File: config.mk
export PLATFORM = asap7
export DESIGN_NAME = keypad_lock_ctrl
export DESIGN_NICKNAME = d
export VERILOG_FILES = /design/src/rtl/keypad_lock_ctrl.sv
export SDC_FILE = /design/constraint.sdc
export NUM_CORES = 1
export LEC_CHECK = 0
export ABC_AREA = 1
export CORE_UTILIZATION = 55
export CORNER = TC
export DETAILED_ROUTE_END_ITERATION = 16
export DONT_BUFFER_PORTS = 1
export HOLD_SLACK_MARGIN = 12.0
export PLACE_DENSITY = 0.78
export SLEW_MARGIN = 20
export SYNTH_ARGS = -nofsm -noshare
export SYNTH_HDL_FRONTEND = slang
export SYNTH_SLANG_ARGS = --single-unit
File: constraint.sdc
# times in ps, capacitances in fF
create_clock -name clk -period 430 [get_ports clk]
set_input_delay 86 -clock clk [delete_from_list [all_inputs] [get_ports clk]]
set_output_delay 86 -clock clk [all_outputs]
set_load 1 [all_outputs]
File: src/rtl/keypad_lock_ctrl.sv
// Keypad passcode controller: buffers decoded keys, checks them against a stored
// code, and sequences unlock, denial, lockout and code programming.
module keypad_lock_ctrl #(
  parameter int                    CODE_LEN       = 4,
  parameter logic [4*CODE_LEN-1:0] DEFAULT_CODE   = 16'h0965,
  parameter int                    MAX_FAILS      = 3,
  parameter int                    UNLOCK_CYCLES  = 1000,
  parameter int                    LOCKOUT_CYCLES = 5000,
  parameter int                    ENTRY_TIMEOUT  = 2000
) (
  input  logic       clk,
  input  logic       rst,
  input  logic       key_valid,
  input  logic [3:0] key_code,
  output logic       scan_en,
  output logic       unlocked,
  output logic       granted,
  output logic       denied,
  output logic       locked_out,
  output logic       prog_done,
  output logic [2:0] digit_count,
  output logic [2:0] fail_count
);
  localparam int MAX_UL = (UNLOCK_CYCLES > LOCKOUT_CYCLES) ? UNLOCK_CYCLES : LOCKOUT_CYCLES;
  localparam int MAX_CYC = (MAX_UL > ENTRY_TIMEOUT) ? MAX_UL : ENTRY_TIMEOUT;
  localparam int TW = $clog2(MAX_CYC) + 1;
  // Loads are N-1 so the expiry edge lands exactly N edges after the load edge.
  localparam logic [TW-1:0] T_ENTRY  = TW'(ENTRY_TIMEOUT - 1);
  localparam logic [TW-1:0] T_UNLOCK = TW'(UNLOCK_CYCLES - 1);
  localparam logic [TW-1:0] T_LOCK   = TW'(LOCKOUT_CYCLES - 1);
  localparam logic [2:0]    LEN      = 3'(CODE_LEN);
  localparam logic [3:0]    FAIL_LIM = 4'(MAX_FAILS);

  typedef enum logic [2:0] {S_IDLE, S_ENTRY, S_CHECK, S_UNLOCKED, S_LOCKOUT, S_PROGRAM} state_t;
  typedef logic [CODE_LEN-1:0][3:0] code_t;

  state_t         state_q, state_d;
  code_t          buf_q, buf_d, buf_wr, code_q, code_d;
  logic [2:0]     cnt_q, cnt_d, fail_q, fail_d;
  logic [TW-1:0]  tmr_q, tmr_d;
  logic           scan_en_q, scan_en_d, unlocked_q, unlocked_d, locked_out_q, locked_out_d;
  logic           granted_q, granted_d, denied_q, denied_d, prog_done_q, prog_done_d;
  logic           is_digit, is_star, is_hash, is_prog, tmr_zero;

  always_comb begin
    is_digit = 1'b0;
    case (key_code)
      4'b0000, 4'b0001, 4'b0010, 4'b0100, 4'b0101,
      4'b0110, 4'b1000, 4'b1001, 4'b1010, 4'b1101: is_digit = key_valid;
      default: is_digit = 1'b0;
    endcase
  end

  assign is_star  = key_valid & (key_code == 4'b1100);
  assign is_hash  = key_valid & (key_code == 4'b1110);
  assign is_prog  = key_valid & (key_code == 4'b0011);
  assign tmr_zero = (tmr_q == '0);

  // Digit k of the entry lives in the same nibble as digit k of the code (digit 0 = MSBs).
  always_comb begin
    buf_wr = buf_q;
    for (int i = 0; i < CODE_LEN; i++)
      if (cnt_q == 3'(i)) buf_wr[CODE_LEN-1-i] = key_code;
  end

  always_comb begin
    state_d     = state_q;
    buf_d       = buf_q;
    code_d      = code_q;
    cnt_d       = cnt_q;
    fail_d      = fail_q;
    tmr_d       = tmr_q;
    granted_d   = 1'b0;
    denied_d    = 1'b0;
    prog_done_d = 1'b0;
    case (state_q)
      S_IDLE: begin
        tmr_d = '0;
        if (is_digit) begin
          buf_d           = '0;
          buf_d[CODE_LEN-1] = key_code;
          cnt_d           = 3'd1;
          tmr_d           = T_ENTRY;
          state_d         = S_ENTRY;
        end
      end
      S_ENTRY: begin
        if (is_digit) begin
          buf_d = buf_wr;
          cnt_d = cnt_q + 3'd1;
          tmr_d = T_ENTRY;
          if (cnt_q == LEN - 3'd1) state_d = S_CHECK;
        end else if (is_star || tmr_zero) begin
          buf_d   = '0;
          cnt_d   = '0;
          tmr_d   = '0;
          state_d = S_IDLE;
        end else begin
          tmr_d = tmr_q - TW'(1);
        end
      end
      S_CHECK: begin
        buf_d = '0;
        cnt_d = '0;
        if (buf_q == code_q) begin
          granted_d = 1'b1;
          fail_d    = '0;
          tmr_d     = T_UNLOCK;
          state_d   = S_UNLOCKED;
        end else if (({1'b0, fail_q} + 4'd1) < FAIL_LIM) begin
          denied_d = 1'b1;
          fail_d   = fail_q + 3'd1;
          tmr_d    = '0;
          state_d  = S_IDLE;
        end else begin
          denied_d = 1'b1;
          tmr_d    = T_LOCK;
          state_d  = S_LOCKOUT;
        end
      end
      S_UNLOCKED: begin
        if (tmr_zero || is_hash) begin
          tmr_d   = '0;
          state_d = S_IDLE;
        end else if (is_prog) begin
          buf_d   = '0;
          cnt_d   = '0;
          tmr_d   = T_ENTRY;
          state_d = S_PROGRAM;
        end else begin
          tmr_d = tmr_q - TW'(1);
        end
      end
      S_PROGRAM: begin
        if (is_digit && (cnt_q < LEN)) begin
          buf_d = buf_wr;
          cnt_d = cnt_q + 3'd1;
          tmr_d = T_ENTRY;
        end else if (is_hash && (cnt_q == LEN)) begin
          code_d      = buf_q;
          prog_done_d = 1'b1;
          buf_d       = '0;
          cnt_d       = '0;
          tmr_d       = '0;
          state_d     = S_IDLE;
        end else if (is_star || tmr_zero) begin
          buf_d   = '0;
          cnt_d   = '0;
          tmr_d   = '0;
          state_d = S_IDLE;
        end else begin
          tmr_d = tmr_q - TW'(1);
        end
      end
      S_LOCKOUT: begin
        if (tmr_zero) begin
          fail_d  = '0;
          state_d = S_IDLE;
        end else begin
          tmr_d = tmr_q - TW'(1);
        end
      end
      default: begin
        buf_d   = '0;
        cnt_d   = '0;
        tmr_d   = '0;
        state_d = S_IDLE;
      end
    endcase
    scan_en_d    = (state_d != S_LOCKOUT);
    unlocked_d   = (state_d == S_UNLOCKED);
    locked_out_d = (state_d == S_LOCKOUT);
  end

  always_ff @(posedge clk or posedge rst) begin
    if (rst) begin
      state_q      <= S_IDLE;
      buf_q        <= '0;
      code_q       <= DEFAULT_CODE;
      cnt_q        <= '0;
      fail_q       <= '0;
      tmr_q        <= '0;
      scan_en_q    <= 1'b1;
      unlocked_q   <= 1'b0;
      locked_out_q <= 1'b0;
      granted_q    <= 1'b0;
      denied_q     <= 1'b0;
      prog_done_q  <= 1'b0;
    end else begin
      state_q      <= state_d;
      buf_q        <= buf_d;
      code_q       <= code_d;
      cnt_q        <= cnt_d;
      fail_q       <= fail_d;
      tmr_q        <= tmr_d;
      scan_en_q    <= scan_en_d;
      unlocked_q   <= unlocked_d;
      locked_out_q <= locked_out_d;
      granted_q    <= granted_d;
      denied_q     <= denied_d;
      prog_done_q  <= prog_done_d;
    end
  end

  assign scan_en     = scan_en_q;
  assign unlocked    = unlocked_q;
  assign locked_out  = locked_out_q;
  assign granted     = granted_q;
  assign denied      = denied_q;
  assign prog_done   = prog_done_q;
  assign digit_count = cnt_q;
  assign fail_count  = fail_q;
endmodule

==> reports/metrics.yaml, run 1 <==
setup_viol: 0
status: "complete, no violations"
cts_buffers: 9
crit_path_start_kind: "flip-flop"
hold_path.class: "input pin to flip-flop"
grt_pass1_vias: 3636
cts_setup_buffers: 0
tightest_slew_ps: 193.0
dieArea_um2: 162.0
placementRows: 39
dp_hpwl_um: 801.4
netlist.area_leader.share: 0.3653
seq_area_frac_synth: 0.3653
drc_errors: 0
required_ps: 473
drive_gt1_frac: 0.2264
powerDensity_nw_per_um2: 12240
max_stage_delay_ps: 83
period_needed_ps: 350.0
wirelength_um: 1028
crit_type: "flip-flop to flip-flop"
start_util: 0.5623
slew_viol_final: 0
port_buffers: 0
cpMaxStageDelayCell: "DFFASRHQNx1"
grt_max_degree: 39
maxCapViolations: 0
yosysWarnings: 1
wl_per_cell_um: 1.691
rsz0062_at_grt: "no"
fin_hold_ws_ps: 29.74
cts_hold_buffers: 0
syn_area_um2: 63.31
yosysTopAreaCell: "DFFASRHQNx1"
avgSynthCellArea_um2: 0.1361
fin_tns_setup_ps: 0
nets: 532
cp.arrival_ps: 394
htreeDepth: 3
clkTransAtPathRegs_ps: 19
worst_setup_path_end_kind: "flip-flop"
critical_path.top_delay_family: "simple AND/OR/NAND/NOR gates"
crit_buf_inv: 0
clk_path_buf_depth: 2
grt_pass1_wl_um: 1734
die_w_um: 12.73
cts_tree: "built"
cts_resized: 0
cts-root-buf: "BUFx4"
slew_headroom: 0.3969
drt-pass1-iter-count: 4
synthCells: 465
clock_sinks: 61
fillers: 608
hold_viol_final: 0
vias: 3909
ys_types: 32
overflow: 0
min_period_over_period: 0.8140
avgViaCountPerCell: 6.429
power.leakage_nw: 50.25
grt_use_total: 0.08194
synthTopCellsByArea: "DFFASRHQNx1 37%, NOR2x1 8.2%, NAND2x1 6.1%"
syn_to_final_growth_pct: 8.729
synth-seq-cells: 61
drtIter0Drc: 66
die_h_um: 12.73
clk_latency_ps: 62
place_inst: 592
ant_nets: 0
core_area_um2: 112.6
gp_congestion: 0.5261
fin_cells: 608
max_freq_mhz: 2857
cp_cell_sequence: "NAND2x2 -> NOR2x2 -> AND2x4 -> NAND2x2 -> NAND2x2 -> NOR2x2 -> NAND2x2 -> NAND2x1 -> AO21x2"
critical_path.most_common_cell: "NAND2x2"
vdd_drop_max_mv: 4.091
ios: 19
worstPathMaxFanout: 11
fin_skew_ps: 3.792
antenna_cells: 0
## report_power, final
| part | internal [mW] | leakage [nW] | total, mW | switching, mW |
|---|---|---|---|---|
| logic | 0.200 | 37.7 | 0.464 | 0.264 |
| clock network | 0.0715 | 2.13 | 0.129 | 0.0574 |
| registers | 0.200 | 10.4 | 0.250 | 0.0503 |
| total | 0.471 | 50.3 | 0.843 | 0.372 |
## layer usage
| metal | part of all wire | up-vias | wire length [um] | track usage |
|---|---|---|---|---|
| M4 | 0.082 | 31 | 84 | 0.02393 |
| M6 | 0 | 0 | 0 | 0 |
| M1 | - | 1535 | - | - |
| M3 | 0.49 | 170 | 505 | 0.1609 |
| M7 | 0 | - | 0 | 0 |
| M2 | 0.39 | 2173 | 401 | 0.1908 |
| M5 | 0.035 | 0 | 36 | 0.02723 |
## stage by stage
| stage | setup slack (ps) | power (mW) | area (um2) | utilization |
|---|---|---|---|---|
| after detailed placement | 85.98 | 0.7169 | 67.07 | 0.5957 |
| after CTS | 81.56 | 0.8452 | 68.83 | 0.6114 |
| after global placement | 92.24 | 0.7113 | 67.07 | 0.5957 |
| after floorplan | 99.83 | 0.6925 | 65.93 | - |
| after global routing | 68.43 | 0.8767 | 68.83 | 0.6114 |
| final | 79.98 | 0.8426 | 68.83 | 0.6114 |
## final timing paths
kind | from | endpoint | slack [ps] | depth (start not counted)
min in group asynchronous | rst | fail_count[2]$_DFFE_PP0P_ | 37 | 1
min reg2reg | tmr_q[11]$_DFFE_PP0P_ | tmr_q[11]$_DFFE_PP0P_ | 78 | 2
max reg2reg | tmr_q[0]$_DFFE_PP0P_ | buf_q[6]$_DFFE_PP0P_ | 80 | 9
max in group asynchronous | rst | digit_count[2]$_DFFE_PP0P_ | 280 | 2
max | tmr_q[0]$_DFFE_PP0P_ | buf_q[6]$_DFFE_PP0P_ | 80 | 9
min | key_code[1] | buf_q[13]$_DFFE_PP0P_ | 30 | 2
## registers in the layout, summed over array words and instances (netlist names)
register	count
buf_q	16
code_q	16
denied	1
digit_count	3
fail_count	3
granted	1
locked_out	1
prog_done	1
scan_en	1
state_q	3
tmr_q	14
unlocked	1
## logic make-up (layout without fill, tap and decap cells)
kind of cell | after synthesis | count (layout) | share of synthesized area
other | 1 | 61 | 0.0006909
buffers and inverters | 77 | 82 | 0.07001
and+or+nand+nor | 173 | 173 | 0.2706
DFF | 61 | 61 | 0.3653
AOI/OAI and AO/OA | 112 | 112 | 0.1895
xor gates and xnor gates | 41 | 41 | 0.1039
## synth_stat cells (all sizes together)
cell	n
OAI21	32
AND3	12
NAND3	8
OR2	1
INV	62
AOI22	4
OAI22	3
BUF	15
NAND2	51
TIEHI	1
AOI21	21
NOR3	7
NOR2	63
AND4	1
XOR2	21
OR3	8
DFFASRHQN	61
AO22	1
OA21	3
AND2	22
AO21	48
XNOR2	20
## placed cells by master, fill, tap and decap left out
master / count
DFFASRHQNx1: 61
TIEHIx1: 61
NOR2x1: 59
INVx1: 52
NAND2x1: 44
AO21x1: 37
OAI21x1: 32
XOR2x2: 21
AOI21x1: 21
AND2x2: 20
XNOR2x2: 20
AND3x1: 12
AO21x2: 11
BUFx4: 9
INVx2: 8
OR3x1: 8
NAND2x2: 7
NAND3x1: 7
NOR3x1: 7
NOR2x2: 4
AOI22x1: 4
BUFx2: 4
BUFx3: 4
OA21x2: 3
OAI22x1: 3
INVx5: 2
AND2x4: 2
BUFx8: 2
NAND3x2: 1
AND4x1: 1
OR2x2: 1
AO22x1: 1
BUFx10: 1
## cell type report
cell class / instances / area [um2] / share of cell area
clock buffers: 16 / 1.764 / 0.02563
inverters: 62 / 2.945 / 0.04279
multi-input cells: 326 / 35.71 / 0.5187
flip-flops and latches: 61 / 23.12 / 0.3359
well taps: 78 / 2.274 / 0.03304
tie cells: 61 / 2.668 / 0.03876
repair buffers: 4 / 0.3499 / 0.005084
(Power assumes the default switching activity.)
==> run 2, diff against run 1 <==
ABC_AREA = 0   (was 1)
PLACE_DENSITY = 0.81   (was 0.78)
clock period = 310 ps   (was 430 ps; I/O delays follow)
==> reports/metrics.yaml, run 2 <==
antenna_cells: 0  # unchanged
fillers: 435  # was 608
rsz0062_at_grt: "yes"  # was no
timing.rr.end: "tmr_q[8]$_DFFE_PP0P_"  # was buf_q[6]$_DFFE_PP0P_
placementRows: 35  # was 39
synth_flop_cell: "DFFASRHQNx1"  # unchanged
powerDensity_nw_per_um2: 16410  # was 12,240 nW/um2
power.leakage_nw: 45.04  # was 50.25 nW
netlist.area_leader.share: 0.4616  # was 0.3653
crit_buf_inv: 0  # unchanged
ys_types: 31  # was 32
fin_ws_ps: -7.846  # was 79.98 ps
syn_to_final_growth_pct: 18.34  # was 8.729%
layout_common_cells: "61 x DFFASRHQNx1, 61 x TIEHIx1, 41 x INVx1, 36 x BUFx3, 27 x OA21x2"  # was 61 x DFFASRHQNx1, 61 x TIEHIx1, 59 x NOR2x1, 52 x INVx1, 44 x NAND2x1
core_area_um2: 89.81  # was 112.6 um2
hold_path.class: "input pin to flip-flop"  # unchanged
tightest_slew_ps: 74.18  # was 193.0 ps
maxCapViolations: 0  # unchanged
setup_viol: 14  # was 0
ios: 19  # unchanged
vdd_drop_max_mv: 4.753  # was 4.091 mV
reg.largest.list: "buf_q (16), code_q (16), tmr_q (14)"  # unchanged
fin_skew_ps: 7.160  # was 3.792 ps
min_period_over_period: 1.025  # was 0.8140
clk_latency_ps: 67  # was 62 ps
wirelength_um: 971  # was 1028 um
grt_max_degree: 34  # was 39
dpl_cell_area_um2: 56.69  # was 67.07 um2
cts_buffers: 9  # unchanged
drt-pass1-iter-count: 3  # was 4
drc_errors: 0  # unchanged
synth_most_common_cell: "DFFASRHQNx1"  # unchanged
fin_hold_ws_ps: 17.75  # was 29.74 ps
crit_type: "flip-flop to flip-flop"  # unchanged
grt_pass1_wl_um: 1578  # was 1734 um
netlist_top_cells_count: "61 x DFFASRHQNx1, 42 x INVx1, 27 x OA21x2, 25 x NAND2x1, 22 x XOR2x2"  # was 61 x DFFASRHQNx1, 59 x NOR2x1, 53 x INVx1, 44 x NAND2x1, 37 x AO21x1
start_util: 0.5578  # was 0.5623
die_h_um: 11.54  # was 12.73 um
crit_path_start_kind: "flip-flop"  # unchanged
grt_use_total: 0.09242  # was 0.08194
synthCells: 336  # was 465
max_stage_delay_ps: 73  # was 83 ps
whs_path_depth: 2  # unchanged
hp-start: "key_code[1]"  # unchanged
dp_hpwl_um: 678.2  # was 801.4 um
gp_congestion: 0.5949  # was 0.5261
drtIter0Drc: 122  # was 66
hold_end: "buf_q[9]$_DFFE_PP0P_"  # was buf_q[13]$_DFFE_PP0P_
violations: "negative setup slack"
critical_path.top_delay_family: "compound AO/OA/AOI/OAI gates"  # was simple AND/OR/NAND/NOR gates
nets: 449  # was 532
status: "finished, violations left"  # was complete, no violations
yosysWarnings: 1  # unchanged
r2r_start: "buf_q[6]$_DFFE_PP0P_"  # was tmr_q[0]$_DFFE_PP0P_
clock_sinks: 61  # unchanged
cp_cell_sequence: "XOR2x2 -> OR4x1 -> OR5x1 -> OA211x2 -> OA21x2 -> AOI21x1"  # was NAND2x2 -> NOR2x2 -> AND2x4 -> NAND2x2 -> NAND2x2 -> NOR2x2 -> NAND2x2 -> NAND2x1 -> AO21x2
regToRegSetupSlack_ps: -8  # was 80 ps
avgSynthCellArea_um2: 0.1491  # was 0.1361 um2
avgViaCountPerCell: 6.996  # was 6.429
ant_nets: 0  # unchanged
drive_gt1_frac: 0.3177  # was 0.2264
cts_tree: "built"  # unchanged
die_w_um: 11.54  # was 12.73 um
seqCellArea_um2: 23.12  # unchanged
clk_path_buf_depth: 2  # unchanged
grt_pass1_vias: 3280  # was 3,636
required_ps: 355  # was 473 ps
clkTransAtPathRegs_ps: 39  # was 19 ps
seq_area_frac_synth: 0.4616  # was 0.3653
worst_setup_path_end_kind: "flip-flop"  # unchanged
multi_input_area_um2: 24.45  # was 35.71 um2
ff2ff_path_depth: 6  # was 9
cp.arrival_ps: 363  # was 394 ps
max_freq_mhz: 3146  # was 2857 MHz
cpMaxStageDelayCell: "DFFASRHQNx1"  # unchanged
synth-seq-cells: 61  # unchanged
syn_area_um2: 50.10  # was 63.31 um2
hold_viol_final: 0  # unchanged
vias: 3617  # was 3,909
slew_headroom: 0.7682  # was 0.3969
slew_viol_final: 0  # unchanged
overflow: 0  # unchanged
htreeDepth: 3  # unchanged
stdcell_area_um2: 59.28  # was 68.83 um2
async_flop_share: 1.000  # unchanged
cts-root-buf: "BUFx2"  # was BUFx4
dieArea_um2: 133.2  # was 162.0 um2
yosysTopAreaCell: "DFFASRHQNx1"  # unchanged
synthTopCellsByArea: "DFFASRHQNx1 46%, XOR2x2 7.0%, OA21x2 5.5%"  # was DFFASRHQNx1 37%, NOR2x1 8.2%, NAND2x1 6.1%
wl_per_cell_um: 1.878  # was 1.691 um
period_needed_ps: 317.8  # was 350.0 ps
worstPathMaxFanout: 4  # was 11
port_buffers: 0  # unchanged
run 2: area by class of cell:
class / instances / share of cell area
Multi-Input combinational cell: 222 / 0.4124
Sequential cell: 61 / 0.3901
Tap cell: 70 / 0.03443
Clock buffer: 9 / 0.01107
Timing Repair Buffer: 45 / 0.06542
Clock inverter: 7 / 0.01033
Tie cell: 61 / 0.04501
Inverter: 42 / 0.03123
run 2: how the worst max path moves through the flow:
stage               cells after the start                    end            startpoint
detailed placement                      6  tmr_q[12]$_DFFE_PP0P_  tmr_q[8]$_DFFE_PP0P_
global route                            6   tmr_q[0]$_DFFE_PP0P_  buf_q[1]$_DFFE_PP0P_
CTS                                     6   tmr_q[2]$_DFFE_PP0P_  buf_q[0]$_DFFE_PP0P_
floorplan                               6  tmr_q[12]$_DFFE_PP0P_  tmr_q[7]$_DFFE_PP0P_
finish                                  6   tmr_q[8]$_DFFE_PP0P_  buf_q[6]$_DFFE_PP0P_
global placement                        6  tmr_q[12]$_DFFE_PP0P_  tmr_q[8]$_DFFE_PP0P_
run 2: per-layer routing:
layer / routed length [um] / up-vias / part of all wire / global-route usage
M6: 0 / 0 / 0 / 0
M5: 31 / 0 / 0.032 / 0.03221
M2: 316 / 1972 / 0.33 / 0.2052
M4: 133 / 38 / 0.14 / 0.03617
M3: 489 / 286 / 0.50 / 0.1814
M7: 0 / - / 0 / 0
M1: - / 1321 / - / -
run 2: logic make-up (layout without fill, tap and decap cells):
family	after synthesis	after routing	synth area share
buf+inv	54	103	0.05559
compound gates	82	83	0.1848
other cells	1	61	0.0008731
flops	61	61	0.4616
simple gates	112	113	0.2139
xor+xnor	26	26	0.08324
run 2: repair_timing:
action / in CTS / in global routing
setup buffers: 1 / 4
endpoints found under the setup margin: 29 / 29
resized for setup: 1 / 1
cloned: 2 / 0
endpoints found under the hold margin: 32 / 1
hold buffers: 7 / 1
pin swaps: 3 / 13
run 2: per-stage QoR:
step	util	setup WS [ps]	power [mW]	TNS, ps	instances
after floorplan	-	-4.161	0.7529	-9.131	396
after global placement	0.6312	-4.469	0.8070	-20.12	486
after detailed placement	0.6312	-9.537	0.8147	-96.57	486
after CTS	0.6547	-5.540	0.9634	-19.20	512
after global routing	0.6601	-11.12	1.006	-136.5	517
final	0.6601	-7.846	0.9731	-37.67	517
run 2: worst register-to-register path, delay by kind of cell (launching register included):
family          cells  stage delay (ps)
xor+xnor            1               34
simple gates        2               92
flops               1               73
compound gates      3               99
run 2: report_power, final:
group          total (mW)  leakage (nW)  internal (mW)  switching [mW]
logic               0.505          33.3          0.256           0.249
registers           0.330          10.4          0.277          0.0521
clock network       0.139          1.33         0.0407          0.0979
total               0.973          45.0          0.574           0.399
==> run 3, diff against run 2 <==
PLACE_DENSITY = 0.78   (was 0.81)
clock period = 410 ps   (was 310 ps; I/O delays follow)
==> reports/metrics.yaml, run 3 (synthesis results as in run 2) <==
fin_cells: 474  # was 517
vias: 3333  # was 3,617
hold_viol_final: 0  # unchanged
fin_ws_ps: 59.89  # was -7.846 ps
fin_skew_ps: 6.370  # was 7.160 ps
power.leakage_nw: 39.58  # was 45.04 nW
drive_gt1_frac: 0.2426  # was 0.3177
clk_latency_ps: 63  # was 67 ps
max_freq_mhz: 2856  # was 3146 MHz
vdd_drop_max_mv: 3.498  # was 4.753 mV
cts_hold_buffers: 0  # was 7
clock_sinks: 61  # unchanged
crit_path_start_kind: "flip-flop"  # unchanged
routed-wl-m4_um: 97  # was 133 um
dp_slack_ps: 67.84  # was -9.537 ps
layout_common_cells: "61 x DFFASRHQNx1, 61 x TIEHIx1, 41 x INVx1, 27 x OA21x2, 25 x NAND2x1"  # was 61 x DFFASRHQNx1, 61 x TIEHIx1, 41 x INVx1, 36 x BUFx3, 27 x OA21x2
m3_length_um: 429  # was 489 um
dpl_cell_area_um2: 54.24  # was 56.69 um2
place_inst: 458  # was 486
cts_setup_buffers: 0  # was 1
required_ps: 466  # was 355 ps
grt_pass1_vias: 3017  # was 3,280
placementRows: 35  # unchanged
period_needed_ps: 350.1  # was 317.8 ps
cts_tree: "built"  # unchanged
die_w_um: 11.54  # unchanged
rsz0062_at_grt: "no"  # was yes
clk_path_buf_depth: 2  # unchanged
start_util: 0.5578  # unchanged
worst_setup_path_end_kind: "flip-flop"  # unchanged
nets: 406  # was 449
fillers: 491  # was 435
cts_buffers: 9  # unchanged
stdcell_area_um2: 56.02  # was 59.28 um2
wl_m2_um: 324  # was 316 um
die_h_um: 11.54  # unchanged
antenna_cells: 0  # unchanged
wirelength_um: 878  # was 971 um
dieArea_um2: 133.2  # unchanged
tightest_slew_ps: 186.8  # was 74.18 ps
drtIter0Drc: 75  # was 122
multi_input_area_um2: 24.14  # was 24.45 um2
slew_headroom: 0.4162  # was 0.7682
status: "complete, no violations"  # was finished, violations left
min_period_over_period: 0.8539  # was 1.025
core_area_um2: 89.81  # unchanged
cts_resized: 0  # was 1
ant_nets: 0  # unchanged
maxCapViolations: 0  # unchanged
setup_viol: 0  # was 14
cp.arrival_ps: 406  # was 363 ps
overflow: 0  # unchanged
hold_path.class: "input pin to flip-flop"  # unchanged
fin_tns_setup_ps: 0  # was -37.67 ps
wl_per_cell_um: 1.852  # was 1.878 um
dp_hpwl_um: 645.1  # was 678.2 um
grt_pass1_wl_um: 1455  # was 1578 um
powerDensity_nw_per_um2: 12990  # was 16,410 nW/um2
port_buffers: 0  # unchanged
grt_max_degree: 37  # was 34
crit_type: "flip-flop to flip-flop"  # unchanged
drt-pass1-iter-count: 3  # unchanged
ios: 19  # unchanged
seqCellArea_um2: 23.12  # unchanged
gp_congestion: 0.5905  # was 0.5949
clkTransAtPathRegs_ps: 33  # was 39 ps
syn_to_final_growth_pct: 11.82  # was 18.34%
htreeDepth: 3  # unchanged
reg.largest.list: "buf_q (16), code_q (16), tmr_q (14)"  # unchanged
cts-root-buf: "BUFx2"  # unchanged
slew_viol_final: 0  # unchanged
drc_errors: 0  # unchanged
avgViaCountPerCell: 7.032  # was 6.996
fin_util: 0.6237  # was 0.6601
worstPathMaxFanout: 10  # was 4
grt_use_total: 0.08454  # was 0.09242
==> run 3: report_power, final <==
part / internal [mW] / switching [mW]
clock network: 0.0720 / 0.0630
registers: 0.210 / 0.0492
logic: 0.167 / 0.166
total: 0.449 / 0.278
==> run 3: worst paths after layout <==
kind,slack (ps),startpoint,end,cells after the start
worst min register to register,69,fail_count[1]$_DFFE_PP0P_,fail_count[1]$_DFFE_PP0P_,1
worst max register to register,60,tmr_q[1]$_DFFE_PP0P_,buf_q[9]$_DFFE_PP0P_,6
max in group asynchronous,284,rst,code_q[8]$_DFFE_PP1P_,1
worst max-delay path,60,tmr_q[1]$_DFFE_PP0P_,buf_q[9]$_DFFE_PP0P_,6
min in group asynchronous,29,rst,state_q[2]$_DFF_PP0_,1
worst min-delay path,18,key_code[0],buf_q[12]$_DFFE_PP0P_,1
==> run 3: worst max-delay path, stage by stage, from the launching register on <==
cell and delay (ps):
DFFASRHQNx1 83, AND5x2 51, AND5x2 60, NOR2x2 22, OA211x2 50, OR3x1 40
AO32x1 35
==> run 3: stage by stage <==
step / power, mW / hold WS [ps]
global route: 0.7544 / 12.94
finish: 0.7275 / 18.05
detailed placement: 0.5941 / 70.10
floorplan: 0.5643 / 66.51
global placement: 0.5899 / 69.55
CTS: 0.7263 / 16.66
==> run 3: routing by layer <==
| layer | global-route usage | share of wire | vias to the layer above |
|---|---|---|---|
| M4 | 0.02152 | 0.11 | 24 |
| M3 | 0.1625 | 0.49 | 229 |
| M1 | - | - | 1228 |
| M6 | 0 | 0 | 0 |
| M7 | 0 | 0 | - |
| M5 | 0.02849 | 0.031 | 0 |
| M2 | 0.2035 | 0.37 | 1852 |
==> run 3: final cells by class <==
cell class | count | share of cell area
clock buffers | 15 | 0.03019
clock inverters | 1 | 0.001562
inverters | 42 | 0.03306
multi-input cells | 220 | 0.4310
flip-flops and latches | 61 | 0.4128
well taps | 70 | 0.03644
tie cells | 61 | 0.04763
repair buffers | 4 | 0.007288
